--- src/rtl/branch_pkg.sv ---
// branch_pkg: counter encodings, branch funct3 codes and helpers shared by
// the branch predictor controller and its history table.
`default_nettype none

package branch_pkg;

    localparam logic [1:0] SNT = 2'b00;
    localparam logic [1:0] WNT = 2'b01;
    localparam logic [1:0] WT  = 2'b10;
    localparam logic [1:0] ST  = 2'b11;

    localparam logic [2:0] BEQ  = 3'b000;
    localparam logic [2:0] BNE  = 3'b001;
    localparam logic [2:0] BLT  = 3'b100;
    localparam logic [2:0] BGE  = 3'b101;
    localparam logic [2:0] BLTU = 3'b110;
    localparam logic [2:0] BGEU = 3'b111;

    // Two-bit saturating step; never wraps past strongly taken/not-taken.
    function automatic logic [1:0] sat_update(input logic [1:0] cnt, input logic taken);
        if (taken)
            return (cnt == ST) ? ST : cnt + 2'd1;
        else
            return (cnt == SNT) ? SNT : cnt - 2'd1;
    endfunction

    function automatic logic branch_cond(input logic [2:0] funct3, input logic zero,
                                         input logic lt, input logic ltu);
        logic c;
        c = 1'b0;
        case (funct3)
            BEQ:     c = zero;
            BNE:     c = ~zero;
            BLT:     c = lt;
            BGE:     c = ~lt;
            BLTU:    c = ltu;
            BGEU:    c = ~ltu;
            default: c = 1'b0;
        endcase
        return c;
    endfunction

endpackage

`default_nettype wire

--- src/rtl/bht_table.sv ---
// bht_table: 2-bit counter array, async read port and a synchronous
// read-modify-write update port; every entry resets to weakly not-taken.
`default_nettype none

module bht_table
    import branch_pkg::*;
#(
    parameter int IDX_W = 6
) (
    input  logic             clk,
    input  logic             reset,
    input  logic [IDX_W-1:0] rd_idx,
    output logic [1:0]       rd_cnt,
    input  logic             wr_en,
    input  logic [IDX_W-1:0] wr_idx,
    input  logic             wr_taken
);

    localparam int DEPTH = 2 ** IDX_W;

    logic [1:0] mem [DEPTH];

    // Read returns the stored value, so a same-cycle update is not visible yet.
    assign rd_cnt = mem[rd_idx];

    always_ff @(posedge clk) begin
        if (reset) begin
            for (int i = 0; i < DEPTH; i++)
                mem[i] <= WNT;
        end else if (wr_en) begin
            mem[wr_idx] <= sat_update(mem[wr_idx], wr_taken);
        end
    end

endmodule

`default_nettype wire

--- src/rtl/branch_pred_ctrl.sv ---
// branch_pred_ctrl: fetch-time BHT prediction plus execute-time branch
// resolution, redirect and performance counters. Optional gshare: BRANCH_GSHARE_EN.
`default_nettype none

module branch_pred_ctrl
    import branch_pkg::*;
#(
    parameter int XLEN  = 32,
    parameter int IDX_W = 6,
    parameter int CNT_W = 16
) (
    input  logic             clk,
    input  logic             reset,
    input  logic [XLEN-1:0]  PCF,
    output logic             PredTakenF,
    input  logic [XLEN-1:0]  PCE,
    input  logic             BranchE,
    input  logic             JumpE,
    input  logic [2:0]       funct3E,
    input  logic             ZEROE,
    input  logic             LtE,
    input  logic             LtuE,
    input  logic             PredTakenE,
    input  logic             StallE,
`ifdef BRANCH_GSHARE_EN
    input  logic [IDX_W-1:0] GhrE,
    output logic [IDX_W-1:0] GhrF,
`endif
    output logic             PCSrcE,
    output logic             RedirectE,
    output logic             RedirSelE,
    output logic             FlushD,
    output logic             FlushE,
    output logic [CNT_W-1:0] BranchCnt,
    output logic [CNT_W-1:0] MispredCnt
);

    logic [IDX_W-1:0] idx_f;
    logic [IDX_W-1:0] idx_e;
    logic [1:0]       cnt_f;
    logic             taken_e;
    logic             mispred;
    logic             update;

    logic unused_pc;
    assign unused_pc = ^{PCF[XLEN-1:IDX_W+2], PCF[1:0], PCE[XLEN-1:IDX_W+2], PCE[1:0]};

    assign taken_e = BranchE & branch_cond(funct3E, ZEROE, LtE, LtuE);
    assign mispred = BranchE & (taken_e != PredTakenE);
    assign update  = BranchE & ~StallE & ~reset;

`ifdef BRANCH_GSHARE_EN
    logic [IDX_W-1:0] ghr;

    assign idx_f = PCF[IDX_W+1:2] ^ ghr;
    assign idx_e = PCE[IDX_W+1:2] ^ GhrE;
    assign GhrF  = ghr;

    // A mispredict rebuilds history from the fetch-time snapshot, dropping
    // the wrong-path outcomes shifted in since.
    always_ff @(posedge clk) begin
        if (reset)
            ghr <= '0;
        else if (update)
            ghr <= mispred ? {GhrE[IDX_W-2:0], taken_e} : {ghr[IDX_W-2:0], taken_e};
    end
`else
    assign idx_f = PCF[IDX_W+1:2];
    assign idx_e = PCE[IDX_W+1:2];
`endif

    bht_table #(
        .IDX_W (IDX_W)
    ) u_bht (
        .clk      (clk),
        .reset    (reset),
        .rd_idx   (idx_f),
        .rd_cnt   (cnt_f),
        .wr_en    (update),
        .wr_idx   (idx_e),
        .wr_taken (taken_e)
    );

    assign PredTakenF = cnt_f[1] & ~reset;
    assign PCSrcE     = (taken_e | JumpE) & ~reset;
    assign RedirectE  = (JumpE | mispred) & ~StallE & ~reset;
    assign RedirSelE  = PCSrcE;
    assign FlushD     = RedirectE;
    assign FlushE     = RedirectE;

    always_ff @(posedge clk) begin
        if (reset) begin
            BranchCnt  <= '0;
            MispredCnt <= '0;
        end else if (update) begin
            BranchCnt  <= BranchCnt + 1'b1;
            MispredCnt <= MispredCnt + {{(CNT_W-1){1'b0}}, mispred};
        end
    end

endmodule

`default_nettype wire

--- config.mk ---
export PLATFORM = ihp-sg13g2
export DESIGN_NAME = branch_pred_ctrl
export DESIGN_NICKNAME = d
export VERILOG_FILES = /design/src/rtl/branch_pkg.sv /design/src/rtl/bht_table.sv /design/src/rtl/branch_pred_ctrl.sv
export SDC_FILE = /design/constraint.sdc
export NUM_CORES = 1
export LEC_CHECK = 0
export ABC_AREA = 0
export BUFFER_PORTS_ARGS = -buffer_cell sg13g2_buf_2
export CAP_MARGIN = 20
export CORE_UTILIZATION = 45
export DETAILED_ROUTE_END_ITERATION = 10
export GPL_ROUTABILITY_DRIVEN = 1
export REMOVE_ABC_BUFFERS = 1
export SETUP_SLACK_MARGIN = 0.02
export SYNTH_ARGS = -nofsm -noshare
export SYNTH_HDL_FRONTEND = slang
export SYNTH_SLANG_ARGS = --single-unit
--- constraint.sdc ---
create_clock -name clk -period 3 [get_ports clk]
set_clock_uncertainty 0.15 [all_clocks]
set_input_delay 0 -clock clk [delete_from_list [all_inputs] [get_ports clk]]
set_output_delay 0 -clock clk [all_outputs]
set_load 0.05 [all_outputs]
==> results.sh, run 1 <==
export IMPL_cts_resized=0
export IMPL_run_status="finished with violations"
export IMPL_grt_pass1_vias=7766
export IMPL_synth_comb_area_leader="multiplexers"
export IMPL_grt_overflow_total=0
export IMPL_power_frac_clock_pct=42.6
export IMPL_startpoint_type="primary input"
export IMPL_drive_gt1_share_pct=10.3
export IMPL_clockBufferDepth=3
export IMPL_die_width_um=232
export IMPL_fill_cells=2095
export IMPL_syn_area_mm2=0.0174
export IMPL_cts_root_buffer="buf_8"
export IMPL_cts_tree="done"
export IMPL_gp_congestion=0.526
export IMPL_grt_start_max_net_pins=17
export IMPL_nWellTaps=0
export IMPL_wl_um=34100
export IMPL_violations="max-fanout violations"
export IMPL_synth_top_area_share_pct=44.9
export IMPL_cts_max_level=5
export IMPL_drt_first_pass_iters=5
export IMPL_synthTopCellsByArea="dfrbpq_1 45%, mux4_1 9.6%, mux2_1 8.9%, nor2_1 4.5%, a22oi_1 4.5%"
export IMPL_track_usage_pct=8.49
export IMPL_clk_pin_slew_worst_paths_ns=0.02
export IMPL_p_comb_share_pct=5.8
export IMPL_wl_per_cell_um=27.7
export IMPL_powerDensity_mw_per_mm2=264
export IMPL_fmax_mhz=433
export IMPL_synthMuxAreaShare_pct=18.6
export IMPL_cts_sinks=160
export IMPL_syn2layout_area_growth_pct=16.6
export IMPL_grt_antenna_before_repair=0
export IMPL_crit_required_ns=3.08
export IMPL_crit_fanout=8
export IMPL_antenna_cells=0
export IMPL_synth_xor_area_share_pct=2.50
export IMPL_drtIter0Drc=347
export IMPL_synth_seq_cells=160
export IMPL_rsz0062_at_grt="no"
export IMPL_start_util_pct=46.1
export IMPL_io_buffers=61
export IMPL_ys_seq_area_share_pct=44.9
export IMPL_finalHoldViolCount=0
export IMPL_crit_arrival_ns=2.39
export IMPL_ios=114
export IMPL_postPlaceCellArea_mm2=0.0187
export IMPL_slew_violations=0
export IMPL_leakage_nw=1210
export IMPL_avgSynthCellArea_um2=18.7
export IMPL_grt_pass1_wl_um=53200
export IMPL_yosys_area_share_simple_pct=17.0
export IMPL_placed_cells=1174
export IMPL_fin_nets=1310
export IMPL_final_area_mm2=0.0203
export IMPL_period_share_pct=77.0
export IMPL_num_rows=51
export IMPL_switching_share_pct=16.7
export IMPL_relSlewSlack_pct=72.7
export IMPL_path_class="primary input to register"
export IMPL_synth_distinct_cells=38
export IMPL_post_route_min_period_ns=2.31
export IMPL_die_h_um=232
export IMPL_core_area_mm2=0.0378
export IMPL_intPower_mw=4.48
export IMPL_cp_end_kind="register"
export IMPL_tightestPinTransition_ns=0.686
export IMPL_vias_per_cell=6.05
export IMPL_synth_top_cell_by_area="dfrbpq_1"
export IMPL_p_seq_share_pct=51.6
export IMPL_synth_compound_area_share_pct=9.17
export IMPL_vias=7455
export IMPL_design_die_area_mm2=0.0538
export IMPL_syn_inst=932
export IMPL_peakVddDrop_mv=5.28
export IMPL_synth_warning_count=1
export IMPL_drc=0
export IMPL_p_sw_uw=900
export IMPL_cap_violations=0
export IMPL_clkLatencyLatePin_ns=0.37
export IMPL_whs_ns=0.0259
export IMPL_cts_buffers=49
export IMPL_drv_fanout=1
export IMPL_hp_class="primary input to register"
export IMPL_dp_hpwl_um=25500
export IMPL_setup_viol=0
export IMPL_final_instance_count_excl_fill=1232
export IMPL_ant_nets=0
[cells in the mapped netlist]
cell,count
nand4_1,10
or2_1,2
buf_8,11
nor2_2,2
mux4_1,44
a221oi_1,4
xnor2_1,10
and3_2,1
inv_2,1
and2_1,15
nor4_1,3
and4_1,3
o21ai_1,9
tiehi,1
nand3b_1,1
mux2_1,86
nand2_1,90
a22oi_1,72
or3_1,2
nor4_2,2
buf_4,14
or4_1,3
nor3_2,1
inv_1,11
buf_1,35
nor3_1,9
nor2_1,109
a21oi_1,72
nor2b_1,73
and3_1,4
dfrbpq_1,160
nand2b_1,6
buf_16,9
nand3_1,16
xor2_1,20
a21o_1,2
buf_2,18
nor2b_2,1
[power by group through the flow]
stage	registers [mW]	clock network, mW	logic, mW
3_5_place_dp	2.80	0	0.300
6_report	2.78	2.29	0.312
2_1_floorplan	2.80	0	0.152
5_1_grt	2.78	2.41	0.338
3_3_place_gp	2.80	0	0.299
4_1_cts	2.78	2.31	0.307
[repair_timing]
item	4_1_cts	5_1_grt
setup buffers	0	0
hold buffers	9	0
hold endpoints to repair	28	0
[worst max-delay path: stages]
cell      delay (ns)
buf_2           0.14
buf_8           0.14
buf_1           0.13
buf_1           0.18
nand2b_1        0.12
nand3_1         0.09
a221oi_1        0.30
nor2_1          0.11
or4_1           0.30
o21ai_1         0.31
buf_1           0.24
buf_1           0.22
a22oi_1         0.10
[layout make-up]
class | instances | area, um2 | share of cell area (%)
sequential | 160 | 7840 | 38.5
tie | 160 | 1160 | 5.71
clock buffer | 49 | 1500 | 7.39
timing repair buffer | 179 | 1530 | 7.54
inverter | 12 | 67.1 | 0.330
multi-input combinational | 672 | 8240 | 40.5
[metal layers]
layer	track usage, %	wire length, um	up-vias
Metal1	-	-	3900
Metal2	20.5	17200	3350
Metal3	14.0	15500	203
Metal4	0.122	1370	2
Metal5	0	16	-
[flip-flops by register name, summed over array words and instances, names as in the netlist]
name,count
BranchCnt,16
u_bht.mem,128
MispredCnt,16
[final timing paths]
check	from	end	slack, ns	cells after the start
setup reg to reg	u_bht.mem[11][1]$_SDFFCE_PN0P_	u_bht.mem[58][0]$_SDFFCE_PN1P_	0.72	9
hold reg to reg	BranchCnt[15]$_SDFFE_PP0P_	BranchCnt[15]$_SDFFE_PP0P_	0.17	2
setup / recovery	PCE[2]	u_bht.mem[58][0]$_SDFFCE_PN1P_	0.69	13
hold / removal	PCE[7]	u_bht.mem[63][0]$_SDFFCE_PN1P_	0.03	5
[kinds of logic (layout without fill, tap and decap cells)]
| kind of cell | Yosys count | after routing |
|---|---|---|
| flops | 160 | 160 |
| other cells | 1 | 160 |
| xor+xnor | 30 | 30 |
| compound gates | 159 | 159 |
| simple gates | 353 | 353 |
| mux | 130 | 130 |
| buf+inv | 99 | 240 |
[cell usage in the layout, fill, tap and decap left out, types with 3 or more instances in the layout]
cell type and count:
dlygate4sd3_1 9, and3_1 4, nand2b_1 6, mux4_1 44, nand2_1 90, dfrbpq_1 160, and2_1 15, a22oi_1 72
buf_1 100, xnor2_1 10, xor2_1 20, nor4_1 3, buf_16 16, tiehi 160, nor3_1 9, buf_8 34
or4_1 3, buf_2 67, nand4_1 10, a221oi_1 4, nor2b_1 73, nor2_1 109, inv_1 11, o21ai_1 9
nand3_1 16, and4_1 3, a21oi_1 72, mux2_1 86
[metrics by stage]
| step | setup TNS, ns | power, mW | setup WS (ns) | util, % |
|---|---|---|---|---|
| floorplan | -122.09 | 2.95 | -1.04 | - |
| global placement | 0 | 3.10 | 0.381 | 49.4 |
| detailed placement | 0 | 3.10 | 0.324 | 49.4 |
| CTS | 0 | 5.40 | 0.716 | 53.8 |
| global route | 0 | 5.52 | 0.471 | 53.8 |
| finish | 0 | 5.38 | 0.689 | 53.8 |
Note: power is estimated with default switching activity, not from simulation.
==> run 2, diff against run 1 <==
--- a/config.mk
+++ b/config.mk
@@ -11,6 +11,7 @@
 export CORE_UTILIZATION = 45
 export DETAILED_ROUTE_END_ITERATION = 10
 export GPL_ROUTABILITY_DRIVEN = 1
+export PLACE_DENSITY = 0.67
 export REMOVE_ABC_BUFFERS = 1
 export SETUP_SLACK_MARGIN = 0.02
 export SYNTH_ARGS = -nofsm -noshare
==> constraint.sdc (replaced) <==
create_clock -name clk -period 2.1 [get_ports clk]
set_clock_uncertainty 0.15 [all_clocks]
set_input_delay 0 -clock clk [delete_from_list [all_inputs] [get_ports clk]]
set_output_delay 0 -clock clk [all_outputs]
set_load 0.05 [all_outputs]
==> results.sh, run 2 (synthesis results as in run 1) <==
export IMPL_min_from="PCE[2]"
export IMPL_dp_hpwl_um=26100
export IMPL_peakVddDrop_mv=5.88
export IMPL_nWellTaps=0
export IMPL_worstReg2RegStart="u_bht.mem[61][1]$_SDFFCE_PN0P_"
export IMPL_cts_root_buffer="buf_8"
export IMPL_cts_max_level=5
export IMPL_die_h_um=232
export IMPL_path_class="register to register"
export IMPL_fin_nets=1336
export IMPL_r2r_end="u_bht.mem[8][0]$_SDFFCE_PN1P_"
export IMPL_start_util_pct=46.1
export IMPL_post_route_min_period_ns=1.98
export IMPL_run_status="finished with violations"
export IMPL_crit_chain="mux4_1, nand3_1, nand4_1, a21o_1, or4_1, buf_1, buf_2, buf_1, a21oi_1, a22oi_1"
export IMPL_hp_class="primary input to register"
export IMPL_drv_fanout=1
export IMPL_wl_per_cell_um=27.6
export IMPL_grt_antenna_before_repair=0
export IMPL_drive_gt1_share_pct=12.6
export IMPL_top_register="u_bht.mem"
export IMPL_finalHoldViolCount=0
export IMPL_num_rows=51
export IMPL_tightestPinTransition_ns=0.352
export IMPL_largest_registers="u_bht.mem: 128 flops, BranchCnt: 16 flops, MispredCnt: 16 flops"
export IMPL_crit_arrival_ns=2.08
export IMPL_clk_pin_slew_worst_paths_ns=0.03
export IMPL_wl_um=34700
export IMPL_io_buffers=61
export IMPL_drc=0
export IMPL_grt_overflow_total=0
export IMPL_leakage_nw=1190
export IMPL_startpoint_type="register"
export IMPL_crit_required_ns=2.19
export IMPL_hold_depth=5
export IMPL_postPlaceCellArea_mm2=0.0191
export IMPL_grt_pass1_vias=7729
export IMPL_min_to="u_bht.mem[41][0]$_SDFFCE_PN1P_"
export IMPL_cts_tree="done"
export IMPL_design_die_area_mm2=0.0538
export IMPL_fill_cells=2042
export IMPL_ant_nets=0
export IMPL_fmax_mhz=505
export IMPL_cp_common_cell="buf_1"
export IMPL_crit_path_max_incr_delay_ns=0.23
export IMPL_layout_common_cells="160 x dfrbpq_1, 160 x tiehi, 109 x nor2_1, 95 x buf_1, 90 x nand2_1"
export IMPL_cts_sinks=160
export IMPL_clockBufferDepth=3
export IMPL_track_usage_pct=8.54
export IMPL_wl_metal4_um=988
export IMPL_wl_metal2_um=18600
export IMPL_die_width_um=232
export IMPL_cts_buffers=49
export IMPL_relSlewSlack_pct=86.0
export IMPL_cap_violations=0
export IMPL_reg2reg_slack_ns=0.12
export IMPL_drt_first_pass_iters=5
export IMPL_gp_congestion=0.516
export IMPL_slowest_stage="or4_1"
export IMPL_place_ws_ns=-0.0391
export IMPL_core_area_mm2=0.0378
export IMPL_vias=7623
export IMPL_cts_resized=0
export IMPL_grt_pass1_wl_um=53700
export IMPL_rsz0062_at_grt="no"
export IMPL_slew_violations=0
export IMPL_whs_ns=0.0301
export IMPL_antenna_cells=0
export IMPL_final_area_mm2=0.0207
export IMPL_powerDensity_mw_per_mm2=372
export IMPL_cp_end_kind="register"
export IMPL_rr_worst_depth=10
export IMPL_syn2layout_area_growth_pct=18.9
export IMPL_violations="max-fanout violations"
export IMPL_grt_start_max_net_pins=17
export IMPL_vias_per_cell=6.06
export IMPL_setup_viol=0
export IMPL_drtIter0Drc=368
export IMPL_dr_wl_metal3_um=15100
export IMPL_setup_ws_ns=0.120
export IMPL_crit_fanout=8
export IMPL_period_share_pct=94.3
export IMPL_largest_reg_flops=128
export IMPL_ios=114
export IMPL_clkLatencyLatePin_ns=0.37
-- run 2: cell types whose count changed in the layout (fill, tap and decap cells not counted), sizes merged --
cell / before / now
buf: 219 / 245
-- run 2: repair_timing --
item | in CTS | in global routing
setup buffers | 0 | 2
hold buffers | 9 | 0
setup endpoints to repair | 0 | 42
endpoints found under the hold margin | 41 | 0
-- run 2: report_power, final --
group	switching (mW)	internal [mW]	total, mW
sequential	0.00422	3.96	3.97
clock	1.02	2.26	3.28
combinational	0.273	0.206	0.480
total	1.30	6.43	7.72
-- run 2: worst max-delay path, delay by kind of cell (launching register included) --
family | cells | cell delay [ns]
flops | 1 | 0.20
compound gates | 3 | 0.37
buf+inv | 3 | 0.43
simple gates | 3 | 0.49
mux | 1 | 0.21
-- run 2: metrics by stage --
| stage | power, mW | utilization, % | setup TNS [ns] | instances |
|---|---|---|---|---|
| floorplan | 4.22 | - | -237.29 | 1004 |
| global placement | 4.46 | 50.4 | -0.143 | 1198 |
| detailed placement | 4.46 | 50.4 | -0.307 | 1198 |
| CTS | 7.76 | 54.8 | 0 | 1256 |
| global route | 7.94 | 54.8 | 0 | 1258 |
| finish | 7.72 | 54.8 | 0 | 1258 |
-- run 2: cell type report --
type / count / area (um2) / area share [%]
tie cells: 160 / 1160 / 5.60
multi-input cells: 672 / 8240 / 39.7
clock buffers: 49 / 1500 / 7.25
inverters: 12 / 67.1 / 0.324
flip-flops and latches: 160 / 7840 / 37.8
repair buffers: 205 / 1930 / 9.30
-- run 2: how the worst max path moves through the flow --
stage | slack (ns) | startpoint | endpoint | cells after the start
floorplan | -1.94 | u_bht.mem[19][0]$_SDFFCE_PN1P_ | u_bht.mem[0][1]$_SDFFCE_PN0P_ | 7
global placement | -0.02 | PCE[2] | u_bht.mem[61][0]$_SDFFCE_PN1P_ | 13
detailed placement | -0.04 | PCE[2] | u_bht.mem[30][0]$_SDFFCE_PN1P_ | 13
CTS | 0.05 | u_bht.mem[9][1]$_SDFFCE_PN0P_ | u_bht.mem[30][0]$_SDFFCE_PN1P_ | 9
global route | 0.04 | u_bht.mem[15][1]$_SDFFCE_PN0P_ | u_bht.mem[51][0]$_SDFFCE_PN1P_ | 10
finish | 0.12 | u_bht.mem[61][1]$_SDFFCE_PN0P_ | u_bht.mem[8][0]$_SDFFCE_PN1P_ | 10
-- run 2: per-layer routing --
layer | track usage, % | share of wire, %
Metal2 | 21.6 | 54
Metal3 | 13.3 | 44
Metal4 | 0.178 | 2.8
Metal5 | 0 | 0
